[src/rtl/pipeline_fetch.sv]
// Instruction-fetch stage with IF/ID register, one-entry skid buffer and redirect kill logic.
// Optional FETCH_PERF_EN adds fetch_cnt/flush_cnt performance counters.
module pipeline_fetch #(
    parameter logic [31:0] RESET_PC = 32'h0000_0000
) (
    input  logic        clk,
    input  logic        reset_n,
    input  logic        stalld,
    input  logic [1:0]  pcsrcd,
    input  logic [31:0] pcbranchd,
    output logic        imem_req,
    output logic [31:0] imem_addr,
    input  logic        imem_ready,
    input  logic [31:0] imem_rdata,
    output logic [31:0] instrd,
    output logic [31:0] pcplus4d,
    output logic        validd
`ifdef FETCH_PERF_EN
    ,
    output logic [31:0] fetch_cnt,
    output logic [31:0] flush_cnt
`endif
);

    typedef enum logic [1:0] {
        FETCH = 2'd0,
        HOLD  = 2'd1,
        KILL  = 2'd2
    } state_t;

    state_t      state_r;
    state_t      state_nxt_s;
    logic        req_r;
    logic [31:0] pc_r;
    logic [31:0] skid_r;
    logic [31:0] skid_pc4_r;
    logic [31:0] tgt_r;

    logic [31:0] pc_nxt_s;
    logic [31:0] instrd_nxt_s;
    logic [31:0] pcplus4d_nxt_s;
    logic        validd_nxt_s;
    logic [31:0] skid_nxt_s;
    logic [31:0] skid_pc4_nxt_s;
    logic [31:0] tgt_nxt_s;

    logic        ready_s;
    logic        redir_s;
    logic [31:0] target_s;
    logic [31:0] pc4_s;

    // The address is always the PC register: KILL keeps the old PC until the killed response lands.
    assign imem_req  = req_r;
    assign imem_addr = pc_r;

    assign ready_s  = req_r & imem_ready;
    assign redir_s  = validd & ~stalld & (pcsrcd != 2'b00);
    assign target_s = pcsrcd[1] ? {pcplus4d[31:28], instrd[25:0], 2'b00} : pcbranchd;
    assign pc4_s    = pc_r + 32'd4;

    // State register; the request is registered from the next state so it stays low during reset.
    always_ff @(posedge clk or negedge reset_n) begin
        if (!reset_n) begin
            state_r <= FETCH;
            req_r   <= 1'b0;
        end else begin
            state_r <= state_nxt_s;
            req_r   <= (state_nxt_s != HOLD);
        end
    end

    // Next-state logic.
    always_comb begin
        state_nxt_s = state_r;
        case (state_r)
            FETCH: begin
                if (ready_s) begin
                    if (!redir_s && stalld) state_nxt_s = HOLD;
                    else                    state_nxt_s = FETCH;
                end else if (redir_s) begin
                    state_nxt_s = KILL;
                end else begin
                    state_nxt_s = FETCH;
                end
            end
            HOLD: begin
                if (redir_s || !stalld) state_nxt_s = FETCH;
                else                    state_nxt_s = HOLD;
            end
            KILL: begin
                if (ready_s) state_nxt_s = FETCH;
                else         state_nxt_s = KILL;
            end
            default: state_nxt_s = FETCH;
        endcase
    end

    // Datapath next values: PC, IF/ID register, skid buffer and pending redirect target.
    always_comb begin
        pc_nxt_s       = pc_r;
        instrd_nxt_s   = instrd;
        pcplus4d_nxt_s = pcplus4d;
        validd_nxt_s   = stalld ? validd : 1'b0;
        skid_nxt_s     = skid_r;
        skid_pc4_nxt_s = skid_pc4_r;
        tgt_nxt_s      = tgt_r;
        case (state_r)
            FETCH: begin
                if (ready_s) begin
                    if (redir_s) begin
                        pc_nxt_s     = target_s;
                        validd_nxt_s = 1'b0;
                    end else if (!stalld) begin
                        instrd_nxt_s   = imem_rdata;
                        pcplus4d_nxt_s = pc4_s;
                        validd_nxt_s   = 1'b1;
                        pc_nxt_s       = pc4_s;
                    end else begin
                        skid_nxt_s     = imem_rdata;
                        skid_pc4_nxt_s = pc4_s;
                        pc_nxt_s       = pc4_s;
                    end
                end else if (redir_s) begin
                    tgt_nxt_s    = target_s;
                    validd_nxt_s = 1'b0;
                end else begin
                    pc_nxt_s = pc_r;
                end
            end
            HOLD: begin
                if (redir_s) begin
                    pc_nxt_s     = target_s;
                    validd_nxt_s = 1'b0;
                end else if (!stalld) begin
                    instrd_nxt_s   = skid_r;
                    pcplus4d_nxt_s = skid_pc4_r;
                    validd_nxt_s   = 1'b1;
                end else begin
                    validd_nxt_s = validd;
                end
            end
            KILL: begin
                if (ready_s) pc_nxt_s = tgt_r;
                else         pc_nxt_s = pc_r;
            end
            default: pc_nxt_s = pc_r;
        endcase
    end

    // Datapath registers.
    always_ff @(posedge clk or negedge reset_n) begin
        if (!reset_n) begin
            pc_r       <= RESET_PC;
            instrd     <= 32'h0000_0000;
            pcplus4d   <= 32'h0000_0000;
            validd     <= 1'b0;
            skid_r     <= 32'h0000_0000;
            skid_pc4_r <= 32'h0000_0000;
            tgt_r      <= 32'h0000_0000;
        end else begin
            pc_r       <= pc_nxt_s;
            instrd     <= instrd_nxt_s;
            pcplus4d   <= pcplus4d_nxt_s;
            validd     <= validd_nxt_s;
            skid_r     <= skid_nxt_s;
            skid_pc4_r <= skid_pc4_nxt_s;
            tgt_r      <= tgt_nxt_s;
        end
    end

`ifdef FETCH_PERF_EN
    logic fetch_inc_s;

    // Only words that land in instrd or the skid buffer count as fetched.
    assign fetch_inc_s = (state_r == FETCH) & ready_s & ~redir_s;

    // Performance counters, wrapping modulo 2^32.
    always_ff @(posedge clk or negedge reset_n) begin
        if (!reset_n) begin
            fetch_cnt <= 32'd0;
            flush_cnt <= 32'd0;
        end else begin
            fetch_cnt <= fetch_cnt + {31'd0, fetch_inc_s};
            flush_cnt <= flush_cnt + {31'd0, redir_s};
        end
    end
`endif

endmodule
[config.mk]
export PLATFORM = ihp-sg13g2
export DESIGN_NAME = pipeline_fetch
export DESIGN_NICKNAME = d
export VERILOG_FILES = /design/src/rtl/pipeline_fetch.sv
export SDC_FILE = /design/constraint.sdc
export NUM_CORES = 1
export LEC_CHECK = 0
export ABC_CLOCK_PERIOD_IN_PS = 2400
export BUFFER_PORTS_ARGS = -buffer_cell sg13g2_buf_2
export CAP_MARGIN = 30
export CORE_ASPECT_RATIO = 0.5
export CORE_MARGIN = 24
export CORE_UTILIZATION = 29
export DETAILED_ROUTE_END_ITERATION = 16
export HOLD_SLACK_MARGIN = 0.15
export SKIP_LAST_GASP = 1
export SLEW_MARGIN = 10
export SYNTH_ARGS = -nofsm -noshare
export SYNTH_HDL_FRONTEND = slang
export SYNTH_SLANG_ARGS = --single-unit
export TNS_END_PERCENT = 10
[constraint.sdc]
create_clock -name clk -period 2.4 [get_ports clk]
set_input_delay 0 -clock clk [delete_from_list [all_inputs] [get_ports clk]]
set_output_delay 0 -clock clk [all_outputs]
set_load 0.01 [all_outputs]
Yosys cells after proc, flatten, opt, wreduce, memory -nomap -nowiden. Cells that the tools add are included.

Add/subtract/negate cells: 1. Eq/ne operators: 11. Mux-type cells: 32. Bitwise logic cells: 6. Reductions and logical operators: 12.

Operator list (number): $mux 32 (15); $pmux 32 s2 (2); $pmux 32 s3 (1); $add 32x3->32 const B (1); $ne 2x2->1 const B (7); $mux 1 (9); $reduce_and 4->1 (2); $mux 2 (3); $pmux 2 s3 (1); $reduce_and 6->1 (1); $reduce_bool 2->1 (2); $and 1x1->1 (3); $ne 3x3->1 const B (1); $not 1->1 (3); $reduce_and 3->1 (1); $reduce_bool 3->1 (1); $eq 2x1->1 const B (1); $eq 2x2->1 const B (1); $logic_not 1->1 (2); $logic_not 2->1 (1); $ne 2x1->1 const B (1); $pmux 1 s2 (1); $logic_and 1x1->1 (1); $logic_or 1x1->1 (1).

Register bits after elaboration: 196. Input bits: 70. Logic and storage cells: 71.

Longest topological paths before layout. Gate-level depths: netlist of run 1.

Word-level depth: 9. Mapped depth: 9. Depth with buffers taken out: 5.

Least setup slack after synthesis of run 1. OpenSTA, ideal clock, no wires.

Kind: reg-to-reg. Start point: reg pc_r[3] (netlist: imem_addr[3]). End point: reg pcplus4d[30]. Data arrival time: 1.207 ns. Path slack: 1.055 ns. Cell stages (with the launch flop): 8. Path buffers: 2. Period minus slack after synthesis: 1.345 ns. Cell sequence: dfrbpq_1 buf_8 nand4_1 nor4_2 buf_4 nand4_1 xnor2_1 a221oi_1.

Cells in the longest elaborated chain, start to end: 5.

RTL lines: start, declared (line 34) `logic [31:0] pc_r;`; start signal, assigned (line 161) `pc_r <= pc_nxt_s;`; $add 32x3->32 (line 59) `assign pc4_s = pc_r + 32'd4;`; $mux 32 (line 113) `end else if (!stalld) begin`; $mux 32 (line 110) `if (redir_s) begin`; $mux 32 (line 109) `if (ready_s) begin`; $pmux 32 s2 (line 107) `case (state_r)`; end signal, assigned (line 163) `pcplus4d <= pcplus4d_nxt_s;`; end, declared (line 16) `output logic [31:0] pcplus4d,`.

Every way passes these cells. The select of a mux whose other input is x is not followed. A chain may end at the register's enable or synchronous reset.

Worst setup path after layout of run 1.
Start point: reg pc_r[7] (netlist: imem_addr[7]). End point: reg pcplus4d[23].

Same word-level chain as after synthesis.

==> metrics, run 1 <==
most frequent cells in the layout dfrbpq_1, buf_2, mux2_1; critical path arrival between 1500 and 2000 ps; Max Root-Sink Buffers 3; critical path peak fanout 8; final setup violation count 0; Metal2 wire length between 20,000 and 30,000 um; area of the core 62,300 um2; GR peak layer Metal2; kind of end point of the critical path flip-flop; Core Rows 46; DR vias 8,709; reg2reg end pcplus4d[23]; initial antenna violation count 0; Final min period between 1500 and 2000 ps; port bufs approximately 170; wire per inst 33.3 um; Metal3 usage in global routing ~8.3%; #FFs+latches synth 196; headroom to the max-slew limit between 70% and 80%; Area Overhead vs Synth 27.4%; # IOs 168; Cells after Synth between 900 and 1k; Pwr Density between 600 and 700 nW/um2; CTS Sinks a little under 200; Worst-path clk slew 20 ps; drt initial violations 541; Filler Cells Inserted between 3k and 4k; drt drc 0; WL Metal4 between 1500 and 2000 um; CP Capture Point pcplus4d[23]; mean post-synth cell area ~19 um2; CTS H-tree lvls 5; WL final about 44,000 um; setup TNS 0 ps; post-synth top area cell dfrbpq_1; die area roughly 92,000 um2; Max Slew Vio Count 0; Root Buffer buf_16; synthesized area 18,600 um2; Setup Buffers After CTS 0; tap cells 0; hpwl dp around 34,000 um; outcome complete, but fails checks; vias in the first global route between 8k and 9k; CTS tree built; Worst-Skew Late Latency approximately 290 ps; number of synthesis warnings 1; RSZ-0062 raised after global routing no; Setup crit start kind flip-flop; area share of the largest cell type after synthesis approximately half; reg2reg start imem_addr[7]; Final Cycle Share between 70 and 80%; Metal3 WL between 15,000 and 20,000 um; layout cell share with drive strength beyond 1 17.5%; achievable frequency between 500 and 600 MHz; Least-Margin Pin Slew around 530 ps; Max Cap Violations 0; top post-synthesis cells by area dfrbpq_1, mux2_1, a221oi_1; final core utilization a little under two fifths; first-pass GRT wire length between 60,000 and 70,000 um; first drt pass iteration count 5; violated checks fanout limit; Inserted Clock Buffers between 40 and 50; Die Y-Extent 227 um; CP Class flip-flop to flip-flop; GRT overflow 0; DIE WIDTH 406 um; worst hold path type input port to flip-flop; worst reg2reg path depth 7; Total Routing Usage GR approximately 6.1%; Metal4 Use GR less than 1%; starting density of the core between 20% and 30%; nets around 1.4k; commonest non-fill, non-tap cell in the layout dfrbpq_1; Worst EP required between 2000 and 3000 ps; vias per inst between 6 and 7; largest net degree at the start of global routing 17; number of unique standard cell types used by synthesis 35; sequential share of the synthesized area about half; final hold violation count 0; peak supply drop approximately 14,000 uV; # diodes 0; Clock Skew 8.36 ps; gpl congestion about 0.46; R2R setup slack 590 ps; max-fanout violation count 1; Syn Nets between 1k and 1.5k; P_leak around 2600 nW; Metal2 GRT Util 16.9%; critical path launch point imem_addr[7]; overall power about 15 mW; Antenna Nets Post-Route 0
==> synth_stat cells (all sizes together) <==
master,n
a21oi,51
mux2,167
nor2b,5
or4,1
a221oi,39
and3,4
xor2,7
o21ai,61
nand3b,1
xnor2,22
or3,1
nor3,33
nand2,37
nor2,70
a22oi,31
and2,12
nand3,34
nand2b,23
or2,8
nand4,18
inv,40
nor4,13
a21o,11
buf,90
dfrbpq,196
and4,7
==> what timing repair did <==
action / in CTS / in global routing
hold endpoints to repair: 127 / 0
hold buffers: 71 / 0
resized for setup: 0 / 0
==> report_power, final <==
group	switching, mW	internal [mW]
sequential	0.780	6.44
combinational	1.67	1.67
clock	1.19	2.96
total	3.64	11.1
==> critical path, cell delays in order, from the launching register on <==
cell,delay [ps]
dfrbpq_1,260
nand3_1,260
nor4_2,380
buf_1,240
buf_1,130
nand3_1,130
xor2_1,140
a221oi_1,130
==> metrics by stage <==
step / cell area (um2) / cells / hold WS [ps] / setup slack [ps]
after floorplan: 18600 / 982 / 97.0 / 1060
after global placement: 20300 / 1197 / 197 / 672
after detailed placement: 20300 / 1197 / 199 / 636
after CTS: 23700 / 1321 / 208 / 631
after global routing: 23700 / 1321 / 240 / 440
final: 23700 / 1321 / 231 / 589
==> cells by family (layout without fill, tap and decap cells) <==
kind of cell / Yosys count / count (layout) / synth area share (%)
and+or+nand+nor: 267 / 267 / 13.0
muxes: 167 / 167 / 16.3
AOI/OAI and AO/OA: 193 / 193 / 11.1
buffers and inverters: 130 / 469 / 5.73
DFF: 196 / 196 / 51.6
xor gates and xnor gates: 29 / 29 / 2.26
==> layout make-up <==
cell class | instances | area (um2) | share of cell area, %
Sequential cell | 196 | 9600 | 40.5
Timing Repair Buffer | 376 | 3700 | 15.6
Multi-Input combinational cell | 656 | 7930 | 33.5
Clock buffer | 49 | 2220 | 9.38
Inverter | 40 | 218 | 0.919
Clock inverter | 4 | 21.8 | 0.0919
==> layer usage <==
layer	share of wire, %	vias to the layer above
Metal1	-	4368
Metal2	59	4124
Metal3	38	217
Metal4	3.7	0
Metal5	0	-
==> worst min-delay path by stage <==
stage | startpoint | endpoint | cells after the start
floorplan | reset_n | imem_addr[0] | 0
global placement | imem_rdata[4] | skid_r[4] | 2
detailed placement | imem_rdata[4] | skid_r[4] | 2
CTS | pcsrcd[1] | imem_addr[19] | 6
global route | pcsrcd[1] | imem_addr[19] | 6
finish | pcsrcd[0] | imem_addr[14] | 6
==> registers in the layout (all words and copies together) (netlist names) <==
register	count
skid_pc4_r	32
pcplus4d	32
instrd	32
imem_addr	32
validd	1
state_r	2
imem_req	1
skid_r	32
tgt_r	32
No activity file was read; power rests on OpenSTA's default activity.
==> inputs of run 2 (changes only) <==
--- a/config.mk
+++ b/config.mk
@@ -5,7 +5,7 @@
 export SDC_FILE = /design/constraint.sdc
 export NUM_CORES = 1
 export LEC_CHECK = 0
-export ABC_CLOCK_PERIOD_IN_PS = 2400
+export ABC_CLOCK_PERIOD_IN_PS = 1900
 export BUFFER_PORTS_ARGS = -buffer_cell sg13g2_buf_2
 export CAP_MARGIN = 30
 export CORE_ASPECT_RATIO = 0.5
==> constraint.sdc (replaced) <==
create_clock -name clk -period 1.9 [get_ports clk]
set_input_delay 0 -clock clk [delete_from_list [all_inputs] [get_ports clk]]
set_output_delay 0 -clock clk [all_outputs]
set_load 0.01 [all_outputs]
==> run 2 against run 1 <==
The run still ends with fanout limit unresolved. Die area unchanged. First-iteration DRC count up 9.8%. Sequential share of layout area fell by 0.19 points. Flip-flop and latch count stayed put. Maximum frequency increased by 8.1%. Power rose by 27%. Critical endpoint is now skid_pc4_r[19]. Highest routed layer is now Metal5.
==> metrics, run 2 (synthesis gave the netlist of run 1 again) <==
outcome complete, but fails checks (unchanged); violated checks fanout limit (unchanged); Worst-Skew Late Latency 290 ps (about the same); worst hold path type input port to flip-flop (unchanged); DIE WIDTH 406 um (unchanged); CTS Sinks 196 (unchanged); R2R setup slack 220 ps (was 590 ps); Max Root-Sink Buffers 3 (unchanged); peak supply drop 15,500 uV (was 13,600 uV); sequential power share 48.8% (was 49.1%); Max Cap Violations 0 (unchanged); Setup Buffers After CTS 0 (unchanged); tap cells 0 (unchanged); P_leak 2600 nW (about the same); # diodes 0 (unchanged); Root Buffer buf_16 (unchanged); first drt pass iteration count 5 (unchanged); die area 92,200 um2 (unchanged); vias per inst 6.49 (was 6.59); DR vias 8,635 (was 8,709); first-pass GRT wire length 67,900 um (was 65,800 um); final setup violation count 0 (unchanged); CTS H-tree lvls 5 (unchanged); Core Rows 46 (unchanged); reg2reg end skid_pc4_r[19] (was pcplus4d[23]); Post-DP Area 20,500 um2 (was 20,300 um2); headroom to the max-slew limit 81.9% (was 78.8%); Sw Ratio 24.9% (was 24.7%); CTS tree built (unchanged); final hold violation count 0 (unchanged); Least-Margin Pin Slew 454 ps (was 530 ps); worst hold margin 235 ps (was 231 ps); largest net degree at the start of global routing 17 (unchanged); achievable frequency 597 MHz (was 552 MHz); wire per inst 33.8 um (was 33.3 um); drt initial violations 594 (was 541); most frequent cells in the layout dfrbpq_1, buf_2, mux2_1 (unchanged); Setup crit start kind flip-flop (unchanged); Max Slew Vio Count 0 (unchanged); Worst EP required 2060 ps (was 2550 ps); port bufs 167 (unchanged); commonest non-fill, non-tap cell in the layout dfrbpq_1 (unchanged); Worst-path clk slew 20 ps (about the same); kind of end point of the critical path flip-flop (unchanged); P_int 14.0 mW (was 11.1 mW); max-fanout violation count 1 (unchanged); vias in the first global route 9,011 (was 8,906); area of the core 62,300 um2 (unchanged); WL Metal4 1600 um (was 1620 um); Metal2 wire length 26,100 um (was 25,800 um); drt drc 0 (unchanged); layout cell share with drive strength beyond 1 18.3% (was 17.5%); hold_sp pcsrcd[0] (unchanged); reg2reg start imem_addr[3] (was imem_addr[7]); Total Routing Usage GR 6.29% (was 6.06%); hpwl dp 34,600 um (was 33,600 um); starting density of the core 29.9% (unchanged); Final min period 1680 ps (was 1810 ps); Worst Hold End pcplus4d[30] (was imem_addr[14]); WL final 44,900 um (was 44,000 um); initial antenna violation count 0 (unchanged); GRT overflow 0 (unchanged); Metal3 WL 17,200 um (was 16,600 um); critical path arrival 1840 ps (was 1960 ps); RSZ-0062 raised after global routing no (unchanged); Final Cycle Share 88.2% (was 75.5%); Die Y-Extent 227 um (unchanged); Clock power frac 28.3% (was 28.2%); # IOs 168 (unchanged); Hold Crit Depth 5 (was 6); Psw 4.64 mW (was 3.64 mW); gpl congestion 0.476 (was 0.455); Inserted Clock Buffers 49 (unchanged); nets 1,399 (was 1,389); post-cts resize count 0 (unchanged); CP Class flip-flop to flip-flop (unchanged); Area Overhead vs Synth 28.0% (was 27.4%); worst reg2reg path depth 6 (was 7); setup TNS 0 ps (unchanged); combinational share of power 22.9% (was 22.7%); Clock Skew 7.70 ps (was 8.36 ps); fin area 23,800 um2 (was 23,700 um2); critical path peak fanout 7 (was 8); Antenna Nets Post-Route 0 (unchanged); Pwr Density 782 nW/um2 (was 621 nW/um2)
-- run 2: metal layers --
layer | track usage, % | part of all wire (%) | up-vias
Metal1 | - | - | 4364
Metal2 | 17.5 | 58 | 4060
Metal3 | 8.63 | 38 | 207
Metal4 | 0.0553 | 3.6 | 4
Metal5 | 0 | 0.071 | -
-- run 2: final cells by class --
class                   instances  area, um2
clock inverters                 4       21.8
repair buffers                386       3810
flip-flops and latches        196       9600
clock buffers                  49       2220
inverters                      40        218
fillers                      3741      38500
multi-input cells             656       7930
-- run 2: stage by stage --
step / util, % / setup WS, ps / std cells / total power, mW
2_1_floorplan: - / 555 / 982 / 11.4
3_3_place_gp: 32.9 / 248 / 1211 / 13.2
3_5_place_dp: 32.9 / 213 / 1211 / 13.3
4_1_cts: 38.2 / 209 / 1331 / 18.7
5_1_grt: 38.2 / 32.6 / 1331 / 19.4
6_report: 38.2 / 225 / 1331 / 18.6
-- run 2: worst max-delay path: stages (launching register included) --
cell and delay, ps:
dfrbpq_1 240, nand4_1 200, nor4_2 400, buf_8 170
nand4_1 270, xnor2_1 180, a21oi_1 90
-- run 2: worst max path at each step --
| stage | from | end | slack (ps) |
|---|---|---|---|
| floorplan | imem_addr[3] | pcplus4d[30] | 560 |
| global placement | imem_addr[3] | pcplus4d[19] | 250 |
| detailed placement | imem_addr[3] | skid_pc4_r[19] | 210 |
| CTS | imem_addr[3] | skid_pc4_r[19] | 210 |
| global route | imem_addr[3] | imem_addr[19] | 30 |
| finish | imem_addr[3] | skid_pc4_r[19] | 220 |
-- run 2: power by group through the flow --
stage               Sequential (mW)  Combinational, mW  Clock (mW)
global placement               9.08               4.13           0
floorplan                      8.93               2.52           0
global route                   9.26               4.68        5.46
CTS                            9.08               4.29        5.28
detailed placement             9.12               4.17           0
finish                         9.10               4.26        5.26
-- run 2: what timing repair did --
| action | in CTS | in global routing |
|---|---|---|
| hold endpoints to repair | 129 | 0 |
| hold buffers | 67 | 0 |
| setup endpoints to repair | 0 | 0 |
==> inputs of run 3 (changes only) <==
--- a/config.mk
+++ b/config.mk
@@ -5,12 +5,13 @@
 export SDC_FILE = /design/constraint.sdc
 export NUM_CORES = 1
 export LEC_CHECK = 0
-export ABC_CLOCK_PERIOD_IN_PS = 1900
+export ABC_CLOCK_PERIOD_IN_PS = 1400
 export BUFFER_PORTS_ARGS = -buffer_cell sg13g2_buf_2
 export CAP_MARGIN = 30
 export CORE_ASPECT_RATIO = 0.5
 export CORE_MARGIN = 24
 export CORE_UTILIZATION = 29
+export CTS_CLUSTER_DIAMETER = 30
 export DETAILED_ROUTE_END_ITERATION = 16
 export HOLD_SLACK_MARGIN = 0.15
 export SKIP_LAST_GASP = 1
==> constraint.sdc (replaced) <==
create_clock -name clk -period 1.4 [get_ports clk]
set_input_delay 0 -clock clk [delete_from_list [all_inputs] [get_ports clk]]
set_output_delay 0 -clock clk [all_outputs]
set_load 0.01 [all_outputs]
==> run 3 against run 2 <==
The run ends with fanout limit, setup timing unresolved. Combinational power increased by 47%. Largest cell class unchanged. Critical path depth unchanged. Sequential share of layout area decreased by 1.2 points. Via count increased by 4.0%. Die area unchanged. Clock skew increased by 1.8 ps. Worst setup slack got worse by 250 ps. Cell area increased by 3.0%. Clock power increased by 36%. Flip-flop and latch count unchanged. Final cell count increased by 4.6%. Largest power group unchanged. Highest routed layer is now Metal4. Critical path type unchanged.
==> metrics, run 3 (synthesis gave the netlist of run 1 again) <==
outcome complete, but fails checks (unchanged); violated checks fanout limit, setup timing (was fanout limit); CTS H-tree lvls 5 (unchanged); hpwl dp 35,000 um (was 34,600 um); Root Buffer buf_16 (unchanged); Least-Margin Pin Slew 300 ps (was 454 ps); worst hold path type input port to flip-flop (unchanged); vias per inst 6.45 (was 6.49); # IOs 168 (unchanged); P_leak 2570 nW (was 2600 nW); vias in the first global route 9,292 (was 9,011); first drt pass iteration count 4 (was 5); Filler Cells Inserted 3,703 (was 3,741); Worst path max stage delay 270 ps (was 400 ps); GRT overflow 0 (unchanged); Worst EP required 1570 ps (was 2060 ps); tap cells 0 (unchanged); Post-DP Area 21,100 um2 (was 20,500 um2); Max Root-Sink Buffers 3 (unchanged); final setup violation count 2 (was 0); Hold Crit Depth 6 (was 5); area of the core 62,300 um2 (unchanged); DIE WIDTH 406 um (unchanged); peak supply drop 16,100 uV (was 15,500 uV); headroom to the max-slew limit 88.1% (was 81.9%); port bufs 167 (unchanged); worst hold margin 245 ps (was 235 ps); critical path peak fanout 6 (was 7); Metal2 wire length 26,800 um (was 26,100 um); die area 92,200 um2 (unchanged); overall power 25.5 mW (was 18.6 mW); CP Class flip-flop to flip-flop (unchanged); WL Metal4 1440 um (was 1600 um); crit-path cells buf_1 > nand4_1 > nor4_2 > xnor2_1 > a221oi_1 > a21o_1 (was nand4_1 > nor4_2 > buf_8 > nand4_1 > xnor2_1 > a21oi_1); Setup crit start kind flip-flop (unchanged); critical path arrival 1590 ps (was 1840 ps); Metal3 WL 17,200 um (about the same); CTS Sinks 196 (unchanged); DR vias 8,982 (was 8,635); kind of end point of the critical path flip-flop (unchanged); first-pass GRT wire length 68,500 um (was 67,900 um); Total Routing Usage GR 6.31% (was 6.29%); Worst-path clk slew 20 ps (about the same); Pwr Density 1040 nW/um2 (was 782 nW/um2); starting density of the core 29.9% (unchanged); Die Y-Extent 227 um (unchanged); drt drc 0 (unchanged); setup ws final -21.4 ps (was 225 ps); fin area 24,500 um2 (was 23,800 um2); Worst-Skew Late Latency 290 ps (about the same); wire per inst 32.6 um (was 33.8 um); initial antenna violation count 0 (unchanged); most frequent cells in the layout buf_2, dfrbpq_1, mux2_1 (was dfrbpq_1, buf_2, mux2_1); max-fanout violation count 1 (unchanged); Inserted Clock Buffers 49 (unchanged); Max Cap Violations 0 (unchanged); commonest non-fill, non-tap cell in the layout buf_2 (was dfrbpq_1); final hold violation count 0 (unchanged); RSZ-0062 raised after global routing yes (was no); Crit-path slowest cell nand4_1 (was nor4_2); Clock Skew 9.45 ps (was 7.70 ps); Final Cycle Share 102% (was 88.2%); Area Overhead vs Synth 31.9% (was 28.0%); Final min period 1420 ps (was 1680 ps); gpl congestion 0.460 (was 0.476); layout cell share with drive strength beyond 1 20.4% (was 18.3%); WL final 45,400 um (was 44,900 um); drt initial violations 522 (was 594); achievable frequency 704 MHz (was 597 MHz); Antenna Nets Post-Route 0 (unchanged); # diodes 0 (unchanged); nets 1,460 (was 1,399); CTS tree built (unchanged); Max Slew Vio Count 0 (unchanged); Core Rows 46 (unchanged); largest net degree at the start of global routing 17 (unchanged); worst reg2reg path depth 6 (unchanged)
run 3: cell count changes in the layout (fill, tap and decap cells not counted), sizes merged:
cell	before	now
buf	368	427
dlygate4sd3	67	69
run 3: per-stage QoR:
step                      setup slack, ps  std cells  setup TNS [ps]  util [%]
final                               -21.4       1392           -34.9      39.4
after global routing                 -108       1392           -3230      39.4
after CTS                           -34.1       1387            -118      39.2
after detailed placement            -18.2       1264           -84.4      33.8
after global placement               18.4       1264               0      33.8
after floorplan                      55.3        982               0         -
run 3: worst max-delay path, delay by kind of cell, from the launching register on:
family                 cells  cell delay [ps]
AND/OR/NAND/NOR            2              500
flip-flops                 1              170
XOR/XNOR                   1              220
AO/OA/AOI/OAI              2              250
buffers and inverters      1              150
run 3: path summary, 6_finish.rpt:
| check | startpoint | end | slack, ps |
|---|---|---|---|
| setup / recovery | imem_addr[6] | pcplus4d[12] | -20 |
| hold / removal | pcsrcd[0] | imem_addr[14] | 250 |
| setup reg to reg | imem_addr[6] | pcplus4d[12] | -20 |
| hold reg to reg | pcplus4d[2] | pcplus4d[2] | 280 |
| max in group asynchronous | reset_n | skid_pc4_r[12] | 520 |
| min in group asynchronous | reset_n | tgt_r[25] | 330 |
run 3: power by group:
| group | total [mW] | switching, mW | internal (mW) |
|---|---|---|---|
| registers | 12.2 | 1.11 | 11.0 |
| clock network | 7.13 | 2.05 | 5.08 |
| logic | 6.25 | 3.19 | 3.06 |
| total | 25.5 | 6.35 | 19.2 |
run 3: repair_timing:
action,4_1_cts,5_1_grt
setup buffers,1,5
cloned,0,0
endpoints found under the hold margin,115,0
pin swaps,1,13
resized for setup,0,11
setup endpoints to repair,13,95
hold buffers,69,0
run 3: cell type report:
type	instances	area (um2)	area share, %
clock buffer	49	2220	9.06
multi-input combinational	656	7940	32.4
timing repair buffer	447	4520	18.4
sequential	196	9600	39.2
inverter	40	218	0.888
clock inverter	4	21.8	0.0888
run 3: routing by layer:
metal	part of all wire (%)	GRT usage [%]
Metal2	59	17.3
Metal3	38	8.75
Metal4	3.2	0.157
Metal5	0	0
